===== src/rtl/bug_pkg.sv =====
// Shared bug geometry, FSM encoding and LFSR constants; the draw stage imports the same sizes.
// Pure declarations: no latency, no flow control.
package bug_pkg;

    typedef enum logic [1:0] {
        ST_IDLE   = 2'd0,
        ST_MOVE   = 2'd1,
        ST_FROZEN = 2'd2
    } state_e;

    localparam int DEF_SCREEN_W = 1024;
    localparam int DEF_SCREEN_H = 768;
    localparam int DEF_BUG_W    = 200;
    localparam int DEF_BUG_H    = 200;

    localparam logic [15:0] LFSR_SEED = 16'hACE1;
    // Taps 16,14,13,11 expressed as bit positions 15,13,12,10.
    localparam logic [15:0] LFSR_TAPS = 16'hB400;

    typedef struct packed {
        logic        dir;
        logic [11:0] pos;
    } axis_t;

    // Fold a 10-bit random value into [0, lim].
    function automatic logic [11:0] respawn_coord(input logic [9:0] r, input logic [11:0] lim);
        logic [11:0] rw;
        rw = {2'b00, r};
        return (rw > lim) ? (rw - lim) : rw;
    endfunction

    // One frame of bouncing motion; compare before subtracting so nothing wraps.
    function automatic axis_t step_axis(input logic [11:0] pos, input logic dir,
                                        input logic [11:0] lim, input logic [11:0] step);
        axis_t a;
        a.dir = dir;
        a.pos = pos;
        if (dir) begin
            if (({1'b0, pos} + {1'b0, step}) > {1'b0, lim}) begin
                a.pos = lim;
                a.dir = 1'b0;
            end else begin
                a.pos = pos + step;
            end
        end else begin
            if (pos < step) begin
                a.pos = '0;
                a.dir = 1'b1;
            end else begin
                a.pos = pos - step;
            end
        end
        return a;
    endfunction

endpackage


===== src/rtl/bug_ctl_lfsr16.sv =====
// 16-bit Fibonacci LFSR, advancing every pclk; reloads the seed if it ever reads all-zero.
// Output is the register itself (0-cycle read), free-running with no stall input.
module lfsr16
    import bug_pkg::*;
#(
    parameter logic [15:0] SEED = LFSR_SEED
)(
    input  logic        pclk,
    input  logic        reset,
    output logic [15:0] lfsr_o
);

    logic [15:0] lfsr_q;
    logic [15:0] lfsr_d;

    always_comb begin
        lfsr_d = {lfsr_q[14:0], ^(lfsr_q & LFSR_TAPS)};
        if (lfsr_q == 16'h0000) begin
            lfsr_d = SEED;
        end
    end

    always_ff @(posedge pclk) begin
        if (reset) begin
            lfsr_q <= SEED;
        end else begin
            lfsr_q <= lfsr_d;
        end
    end

    assign lfsr_o = lfsr_q;

endmodule


===== src/rtl/bug_ctl.sv =====
// Frame-synchronous bug mover: bounces, detects clicks on the sprite, scores, freezes, respawns.
// Position lands on x/y_bugpos 2 cycles after vblnk_in rises; no backpressure, outputs always valid.
module bug_ctl
    import bug_pkg::*;
#(
    parameter int SCREEN_W   = DEF_SCREEN_W,
    parameter int SCREEN_H   = DEF_SCREEN_H,
    parameter int BUG_W      = DEF_BUG_W,
    parameter int BUG_H      = DEF_BUG_H,
    parameter int STEP       = 4,
    parameter int HIT_FRAMES = 30,
    parameter int X_START    = 100,
    parameter int Y_START    = 100
)(
    input  logic        pclk,
    input  logic        reset,
    input  logic        vblnk_in,
    input  logic        start,
    input  logic [11:0] mouse_xpos,
    input  logic [11:0] mouse_ypos,
    input  logic        mouse_left,
    output logic [11:0] x_bugpos,
    output logic [11:0] y_bugpos,
    output logic        hit,
    output logic [7:0]  score,
    output logic [1:0]  state_dbg
);

    localparam logic [11:0] XMAX    = 12'(SCREEN_W - BUG_W);
    localparam logic [11:0] YMAX    = 12'(SCREEN_H - BUG_H);
    localparam logic [11:0] STEP_V  = 12'(STEP);
    localparam logic [11:0] X_RST   = 12'(X_START);
    localparam logic [11:0] Y_RST   = 12'(Y_START);
    localparam logic [7:0]  HIT_CNT = 8'(HIT_FRAMES);

    state_e      state_q, state_d;
    logic [11:0] x_q, x_d, y_q, y_d;
    logic        dir_x_q, dir_x_d, dir_y_q, dir_y_d;
    logic [7:0]  score_q, score_d;
    logic [7:0]  cnt_q, cnt_d;
    logic        hit_q, hit_d;
    logic        vblnk_q, left_q;
    logic [11:0] x_out_q, y_out_q;

    logic [15:0] lfsr;
    logic        frame_tick, click, in_bug;
    axis_t       ax, ay;

    lfsr16 #(.SEED(LFSR_SEED)) u_lfsr (
        .pclk   (pclk),
        .reset  (reset),
        .lfsr_o (lfsr)
    );

    assign frame_tick = vblnk_in & ~vblnk_q;
    assign click      = mouse_left & ~left_q;

    // Extra bit keeps x+BUG_W from wrapping near the right edge.
    assign in_bug = (mouse_xpos >= x_q) && ({1'b0, mouse_xpos} < ({1'b0, x_q} + 13'(BUG_W))) &&
                    (mouse_ypos >= y_q) && ({1'b0, mouse_ypos} < ({1'b0, y_q} + 13'(BUG_H)));

    assign ax = step_axis(x_q, dir_x_q, XMAX, STEP_V);
    assign ay = step_axis(y_q, dir_y_q, YMAX, STEP_V);

    always_comb begin
        state_d = state_q;
        x_d     = x_q;
        y_d     = y_q;
        dir_x_d = dir_x_q;
        dir_y_d = dir_y_q;
        score_d = score_q;
        cnt_d   = cnt_q;
        hit_d   = 1'b0;
        unique case (state_q)
            ST_IDLE: begin
                if (frame_tick && start) begin
                    state_d = ST_MOVE;
                end
            end
            ST_MOVE: begin
                // A hit takes priority over a coincident frame move.
                if (click && in_bug) begin
                    hit_d   = 1'b1;
                    score_d = (score_q == 8'hFF) ? score_q : score_q + 8'd1;
                    cnt_d   = HIT_CNT;
                    state_d = ST_FROZEN;
                end else if (frame_tick) begin
                    if (!start) begin
                        state_d = ST_IDLE;
                        x_d     = X_RST;
                        y_d     = Y_RST;
                        dir_x_d = 1'b1;
                        dir_y_d = 1'b1;
                    end else begin
                        x_d     = ax.pos;
                        dir_x_d = ax.dir;
                        y_d     = ay.pos;
                        dir_y_d = ay.dir;
                    end
                end
            end
            ST_FROZEN: begin
                if (frame_tick) begin
                    cnt_d = cnt_q - 8'd1;
                    if (cnt_q <= 8'd1) begin
                        cnt_d = '0;
                        if (start) begin
                            state_d = ST_MOVE;
                            x_d     = respawn_coord(lfsr[9:0], XMAX);
                            y_d     = respawn_coord(lfsr[15:6], YMAX);
                        end else begin
                            state_d = ST_IDLE;
                            x_d     = X_RST;
                            y_d     = Y_RST;
                            dir_x_d = 1'b1;
                            dir_y_d = 1'b1;
                        end
                    end
                end
            end
            default: begin
                state_d = ST_IDLE;
            end
        endcase
    end

    always_ff @(posedge pclk) begin
        if (reset) begin
            state_q <= ST_IDLE;
            x_q     <= X_RST;
            y_q     <= Y_RST;
            dir_x_q <= 1'b1;
            dir_y_q <= 1'b1;
            score_q <= '0;
            cnt_q   <= '0;
            hit_q   <= 1'b0;
            vblnk_q <= 1'b0;
            left_q  <= 1'b0;
            x_out_q <= X_RST;
            y_out_q <= Y_RST;
        end else begin
            state_q <= state_d;
            x_q     <= x_d;
            y_q     <= y_d;
            dir_x_q <= dir_x_d;
            dir_y_q <= dir_y_d;
            score_q <= score_d;
            cnt_q   <= cnt_d;
            hit_q   <= hit_d;
            vblnk_q <= vblnk_in;
            left_q  <= mouse_left;
            x_out_q <= x_q;
            y_out_q <= y_q;
        end
    end

    assign x_bugpos  = x_out_q;
    assign y_bugpos  = y_out_q;
    assign hit       = hit_q;
    assign score     = score_q;
    assign state_dbg = state_q;

endmodule


===== config.mk =====
export PLATFORM = ihp-sg13g2
export DESIGN_NAME = bug_ctl
export DESIGN_NICKNAME = d
export VERILOG_FILES = /design/src/rtl/bug_pkg.sv /design/src/rtl/bug_ctl_lfsr16.sv /design/src/rtl/bug_ctl.sv
export SDC_FILE = /design/constraint.sdc
export NUM_CORES = 1
export LEC_CHECK = 0
export ABC_AREA = 1
export BUFFER_PORTS_ARGS = -buffer_cell sg13g2_buf_2
export CAP_MARGIN = 20
export CORE_MARGIN = 17
export CORE_UTILIZATION = 48
export CTS_BUF_LIST = sg13g2_buf_16
export CTS_CLUSTER_SIZE = 4
export DETAILED_ROUTE_END_ITERATION = 16
export GPL_TIMING_DRIVEN = 0
export PLACE_DENSITY = 0.68
export SLEW_MARGIN = 5
export SYNTH_ARGS = -nofsm -noshare
export SYNTH_HDL_FRONTEND = slang
export SYNTH_SLANG_ARGS = --single-unit

===== constraint.sdc =====
create_clock -name pclk -period 2.5 [get_ports pclk]
set_clock_uncertainty 0.15 [all_clocks]
set_input_delay 0.5 -clock pclk [delete_from_list [all_inputs] [get_ports pclk]]
set_output_delay 0.5 -clock pclk [all_outputs]
set_load 0.05 [all_outputs]

==> metrics.txt, run 1 <==
status finished with violations; violated checks fanout limit; Layout area overhead 21.3%; Worst-path clk slew 0.03 ns; register area share after synthesis 41.4%; worst hold path class reg -> reg; Placed Cells 943; Final setup viols 0; Final ANT Viol Nets 0; final worst path period share 91.1%; gr ovfl total 0; dpl cell area between 10,000 and 15,000 sq um; Mean Syn Cell Area around 13 sq um; cell internal pwr about 3 mW; total iterations of the first detailed-routing run 4; max-cap violations 0; Mapped Area 10,300 sq um; DIE WIDTH 180 microns; Worst Tran Pin Value approximately 0.28 ns; most common cell after layout, fill and taps aside nand2_1; Core ar. approximately 21,000 sq um; Post-CTS Resized 0; switching share of power 19.8%; gr usage total 8.91%; final non-filler cell total 969; Clock Latency Late Sink 0.22 ns; post-DR vias/cell ~5.6; min cycle time layout around 2.3 ns; largest net degree at the start of global routing 17; final wirelength 21,300 microns; register share of total power 50.7%; Clock Power Share a little under two fifths; CTS tree built; number of synthesized register bits 87; Post-CTS Setup Inserts 0; number of global-route vias before repair 5,367; vias between 5k and 6k; GPL Wtd Cong 0.496; Leak around 600 nW; PD cells 308 nW/um^2; Die Span Y 180 microns; DIE AREA 32,600 sq um; most frequent cells in the layout nand2_1, nor2_1, inv_1; Post-layout nets 991; final hold violation count 0; max-slew violations 0; share of cells above drive strength 1 17.0%; Iter 0 DRT Violations roughly 400; drt wl/cell 21.9 microns; Rows 38; critical path type reg -> reg; setup TNS 0 ns; Peak VDD IR 6.44 mV; I/O pin count 64; Core Util, Final 59.6%; antenna diode count 0; Crit path required time 2.44 ns; Critical Path Start Type register; first-pass GRT wire length roughly 34,000 microns; Worst Setup Slack, final 0.223 ns; crit end category register; Cells after Synth ~770; Max-slew headroom 88.9%; ys flop type dfrbpq_1; max-fanout violation count 1; pre-CTS setup slack -0.0812 ns; hpwl dp approximately 17,000 microns; residual DRC count 0; root buffer cell buf_16; I/O Buffers 63; initial antenna violation count 0; Hold-fix buffers, CTS 0; tap cells 0; Logic pwr share 11.4%; Sw Pwr 762 uW; Metal2 WL approximately 11,000 microns; count of cell types in the netlist 32; clock sink total 87; RSZ-0062 raised after global routing false; Yosys warning count 1; Metal4 wire len 1030 microns; FMAX 439 MHz; Metal3 wire len roughly 9600 microns; critical path fanouts, max 8; TritonCTS Buffers 17; Initial Util 49.1%; CP Data Arrival Time 2.21 ns; clk buf depth 2; final instance area 12,500 sq um; # H-tree levels 4
[cell families after synthesis]
group / after synthesis / share of synthesized area [%]
simple gates: 399 / 32.5
buf+inv: 130 / 9.72
compound gates: 129 / 12.6
flops: 87 / 41.4
xor+xnor: 27 / 3.81
other cells: 1 / 0.0705
[power by group through the flow]
| stage | logic, mW | clock network (mW) | registers (mW) |
|---|---|---|---|
| final | 0.439 | 1.45 | 1.95 |
| after global routing | 0.489 | 1.53 | 1.95 |
| after CTS | 0.433 | 1.48 | 1.95 |
| after detailed placement | 0.431 | 0 | 1.96 |
| after global placement | 0.414 | 0 | 1.96 |
| after floorplan | 0.292 | 0 | 1.98 |
[final timing paths]
check / depth (start not counted) / start / to / slack, ns
worst min register to register: 2 / cnt_q[7] / cnt_q[7] / 0.13
worst min-delay path: 2 / cnt_q[7] / cnt_q[7] / 0.13
worst max register to register: 22 / y_q[2] / x_q[8] / 0.22
worst max-delay path: 22 / y_q[2] / x_q[8] / 0.22
[worst max-delay path, cell delays in order (launching register included)]
cell and delay, ns:
dfrbpq_1 0.19, buf_2 0.10, buf_2 0.12, nand2b_1 0.05, nand3_1 0.10, nand3_1 0.06
nand2_1 0.05, nand2_1 0.04, nand2_1 0.05, nand2_1 0.05, nand2_1 0.05, nand2_1 0.05
nand2_1 0.05, nand2_1 0.10, nand2_1 0.09, a21oi_2 0.10, nand3_1 0.12, buf_8 0.12
nand2_2 0.09, buf_8 0.11, buf_2 0.15, nor2b_1 0.07, nor3_2 0.09
[synth_stat cells, types with 10 or more instances]
cell      instances  area (sq um)
a21oi_1          44           399
nand3_1          25           227
nor2_2           22           240
o21ai_1          40           363
buf_1            10          72.6
nand2b_1         17           154
nor2_1          111           806
nand2_2          16           174
xnor2_1          23           334
nand2_1         129           936
a22oi_1          32           347
nor3_1           23           209
inv_1            92           501
nor2b_1          29           263
dfrbpq_1         87          4260
[sequential cells by signal, indices dropped and copies added, names as in the netlist, 2 cells and up]
register / cells
score: 8
y_bugpos: 12
state_dbg: 2
x_bugpos: 12
y_q: 12
cnt_q: 8
u_lfsr.lfsr_o: 16
x_q: 12
[metal layers]
metal	vias up	share of wire (%)	GRT usage, %
Metal2	2375	50	22.8
Metal1	2858	-	-
Metal5	-	0	0
Metal4	0	4.8	0
Metal3	171	45	13.9
[metrics by stage]
step           power (mW)  hold WS, ns
6_report             3.84        0.128
2_1_floorplan        2.27        0.104
3_5_place_dp         2.39        0.120
5_1_grt              3.98        0.162
3_3_place_gp         2.38        0.117
4_1_cts              3.86        0.129
[area by class of cell]
class                           count  area (sq um)
Buffer                             27           414
Clock buffer                       17           771
Clock inverter                      9          49.0
Fill cell                        1173          8470
Inverter                          103           588
Multi-Input combinational cell    555          5030
Sequential cell                    87          4260
Tie cell                           87           631
Timing Repair Buffer               84           746
(Power assumes the default switching activity.)
==> inputs of run 2 (changes only) <==
--- a/config.mk
+++ b/config.mk
@@ -10,7 +10,7 @@
 export CAP_MARGIN = 20
 export CORE_MARGIN = 17
 export CORE_UTILIZATION = 48
-export CTS_BUF_LIST = sg13g2_buf_16
+export CTS_BUF_LIST = sg13g2_buf_4
 export CTS_CLUSTER_SIZE = 4
 export DETAILED_ROUTE_END_ITERATION = 16
 export GPL_TIMING_DRIVEN = 0
==> constraint.sdc (replaced) <==
create_clock -name pclk -period 2.4 [get_ports pclk]
set_clock_uncertainty 0.15 [all_clocks]
set_input_delay 0.48 -clock pclk [delete_from_list [all_inputs] [get_ports pclk]]
set_output_delay 0.48 -clock pclk [all_outputs]
set_load 0.1 [all_outputs]
==> run 2 against run 1 <==
The flow still finishes with violations (fanout limit). Count of clock-buffer cells in the layout did not move. Non-clock buffer count rose by 6. Total power fell by 19%. Register-to-register slack got worse by 0.04 ns. Utilization fell by 2.1 points. Via count barely moved. Cell count rose by 0.62%. Critical path depth fell by 3. Combinational power rose by 11%. Wire length fell by 0.56%. Highest routed layer is now Metal5.
==> metrics.txt, run 2 (synthesized netlist as in run 1, its figures left out) <==
Total Power 3.13 mW (was 3.84 mW); max-cap violations 0 (unchanged); tap cells 0 (unchanged); CP Data Arrival Time 2.22 ns (was 2.21 ns); CP most frequent cell nand2_2 (was nand2_1); DIE AREA 32,600 sq um (unchanged); I/O Buffers 63 (unchanged); CP cell instances buf_16 > nand2_2 > nor2_2 > nor2_2 > nand2_2 > nand3_1 > xnor2_1 > inv_1 > a22oi_1 > nand2_2 > a21oi_2 > nand3_1 > buf_8 > nand2_2 > inv_4 > buf_16 > buf_4 > nand2_2 > nand3_1 (was buf_2 > buf_2 > nand2b_1 > nand3_1 > nand3_1 > nand2_1 > nand2_1 > nand2_1 > nand2_1 > nand2_1 > nand2_1 > nand2_1 > nand2_1 > nand2_1 > a21oi_2 > nand3_1 > buf_8 > nand2_2 > buf_8 > buf_2 > nor2b_1 > nor3_2); clock sink total 87 (unchanged); Worst Tran Pin Value 0.274 ns (was 0.277 ns); Rows 38 (unchanged); Final setup viols 0 (unchanged); FMAX 451 MHz (was 439 MHz); residual DRC count 0 (unchanged); Max-slew headroom 89.1% (was 88.9%); max-fanout violation count 1 (unchanged); total iterations of the first detailed-routing run 4 (unchanged); Placed Cells 943 (unchanged); critical path fanouts, max 8 (unchanged); pre-CTS setup slack -0.161 ns (was -0.0812 ns); final instance area 12,000 sq um (was 12,500 sq um); GPL Wtd Cong 0.496 (unchanged); setup TNS 0 ns (unchanged); DIE WIDTH 180 microns (unchanged); hpwl dp 17,200 microns (unchanged); most frequent cells in the layout nand2_1, nor2_1, inv_1 (unchanged); Worst-path clk slew 0.05 ns (was 0.03 ns); status finished with violations (unchanged); post-DR vias/cell 5.54 (was 5.58); share of cells above drive strength 1 17.3% (was 17.0%); Reg area 4260 sq um (unchanged); I/O pin count 64 (unchanged); vias 5,402 (was 5,404); Post-layout nets 997 (was 991); hold_ws 0.134 ns (was 0.128 ns); final worst path period share 92.3% (was 91.1%); largest net degree at the start of global routing 17 (unchanged); # fillers 1,226 (was 1,173); worst hold path class reg -> reg (unchanged); # H-tree levels 4 (unchanged); max reg flops 16 (unchanged); root buffer cell buf_4 (was buf_16); TritonCTS Buffers 17 (unchanged); initial antenna violation count 0 (unchanged); Leak 605 nW (was 596 nW); Crit path max-delay family simple AND/OR/NAND/NOR gates (unchanged); Critical Path Start Type register (unchanged); final wirelength 21,100 microns (was 21,300 microns); Core Util, Final 57.5% (was 59.6%); number of global-route vias before repair 5,381 (was 5,367); slowest stage delay, CP 0.22 ns (was 0.19 ns); Crit path required time 2.40 ns (was 2.44 ns); violated checks fanout limit (unchanged); PD cells 260 nW/um^2 (was 308 nW/um^2); gr ovfl total 0 (unchanged); drt wl/cell 21.7 microns (was 21.9 microns); gr usage total 8.85% (was 8.91%); Core ar. 21,000 sq um (unchanged); final hold violation count 0 (unchanged); final non-filler cell total 975 (was 969); max-slew violations 0 (unchanged); min cycle time layout 2.22 ns (was 2.28 ns); Multi-input gate area 5040 sq um (was 5030 sq um); Clock Latency Late Sink 0.30 ns (was 0.22 ns); dpl cell area 11,600 sq um (unchanged); Peak VDD IR 10.1 mV (was 6.44 mV); slowest CP cell dfrbpq_1 (unchanged); clk buf depth 2 (unchanged); first-pass GRT wire length 33,800 microns (was 33,900 microns); Layout area overhead 16.9% (was 21.3%); CP Buf/Inv Count 6 (was 5); Worst Setup Slack, final 0.184 ns (was 0.223 ns); critical path type reg -> reg (unchanged); CTS tree built (unchanged); Initial Util 49.1% (unchanged); Final ANT Viol Nets 0 (unchanged); Die Span Y 180 microns (unchanged); Iter 0 DRT Violations 371 (was 406); crit end category register (unchanged); Hold-fix buffers, CTS 0 (unchanged); antenna diode count 0 (unchanged); most common cell after layout, fill and taps aside nand2_1 (unchanged)
-- run 2: worst paths after layout --
check	start	to	slack (ns)	cells after the start
setup / recovery	x_q[3]	x_q[5]	0.18	19
hold / removal	cnt_q[7]	cnt_q[7]	0.13	2
setup reg to reg	x_q[3]	x_q[5]	0.18	19
hold reg to reg	cnt_q[7]	cnt_q[7]	0.13	2
-- run 2: area by class of cell --
cell class              instances  area share, %
clock inverters                 9          0.407
flip-flops and latches         87           35.4
tie cells                      87           5.24
multi-input cells             555           41.9
plain buffers                  27           3.44
clock buffers                  17           2.05
repair buffers                 90           6.70
inverters                     103           4.91
-- run 2: where the power goes --
part	total (mW)	switching [mW]	internal (mW)
clock	0.620	0.349	0.270
combinational	0.488	0.313	0.175
sequential	2.02	0.0274	1.99
-- run 2: worst min-delay path: cells and delay by family (launching register included) --
family / cells / cell delay [ns]
AOI/OAI and AO/OA: 1 / 0.03
and+or+nand+nor: 1 / 0.04
DFF: 1 / 0.18
-- run 2: metal layers --
layer	global-route usage, %	share of wire, %	wire length [microns]	vias up
Metal1	-	-	-	2867
Metal5	0	0.080	17	-
Metal2	22.6	50	10600	2392
Metal3	13.8	45	9520	139
Metal4	0	4.5	950	4
-- run 2: timing repair --
| item | in CTS | in global routing |
|---|---|---|
| gates cloned | 0 | 0 |
| resized for setup | 4 | 12 |
| setup buffers | 0 | 6 |
| setup endpoints to repair | 15 | 28 |
| pin swaps | 0 | 2 |
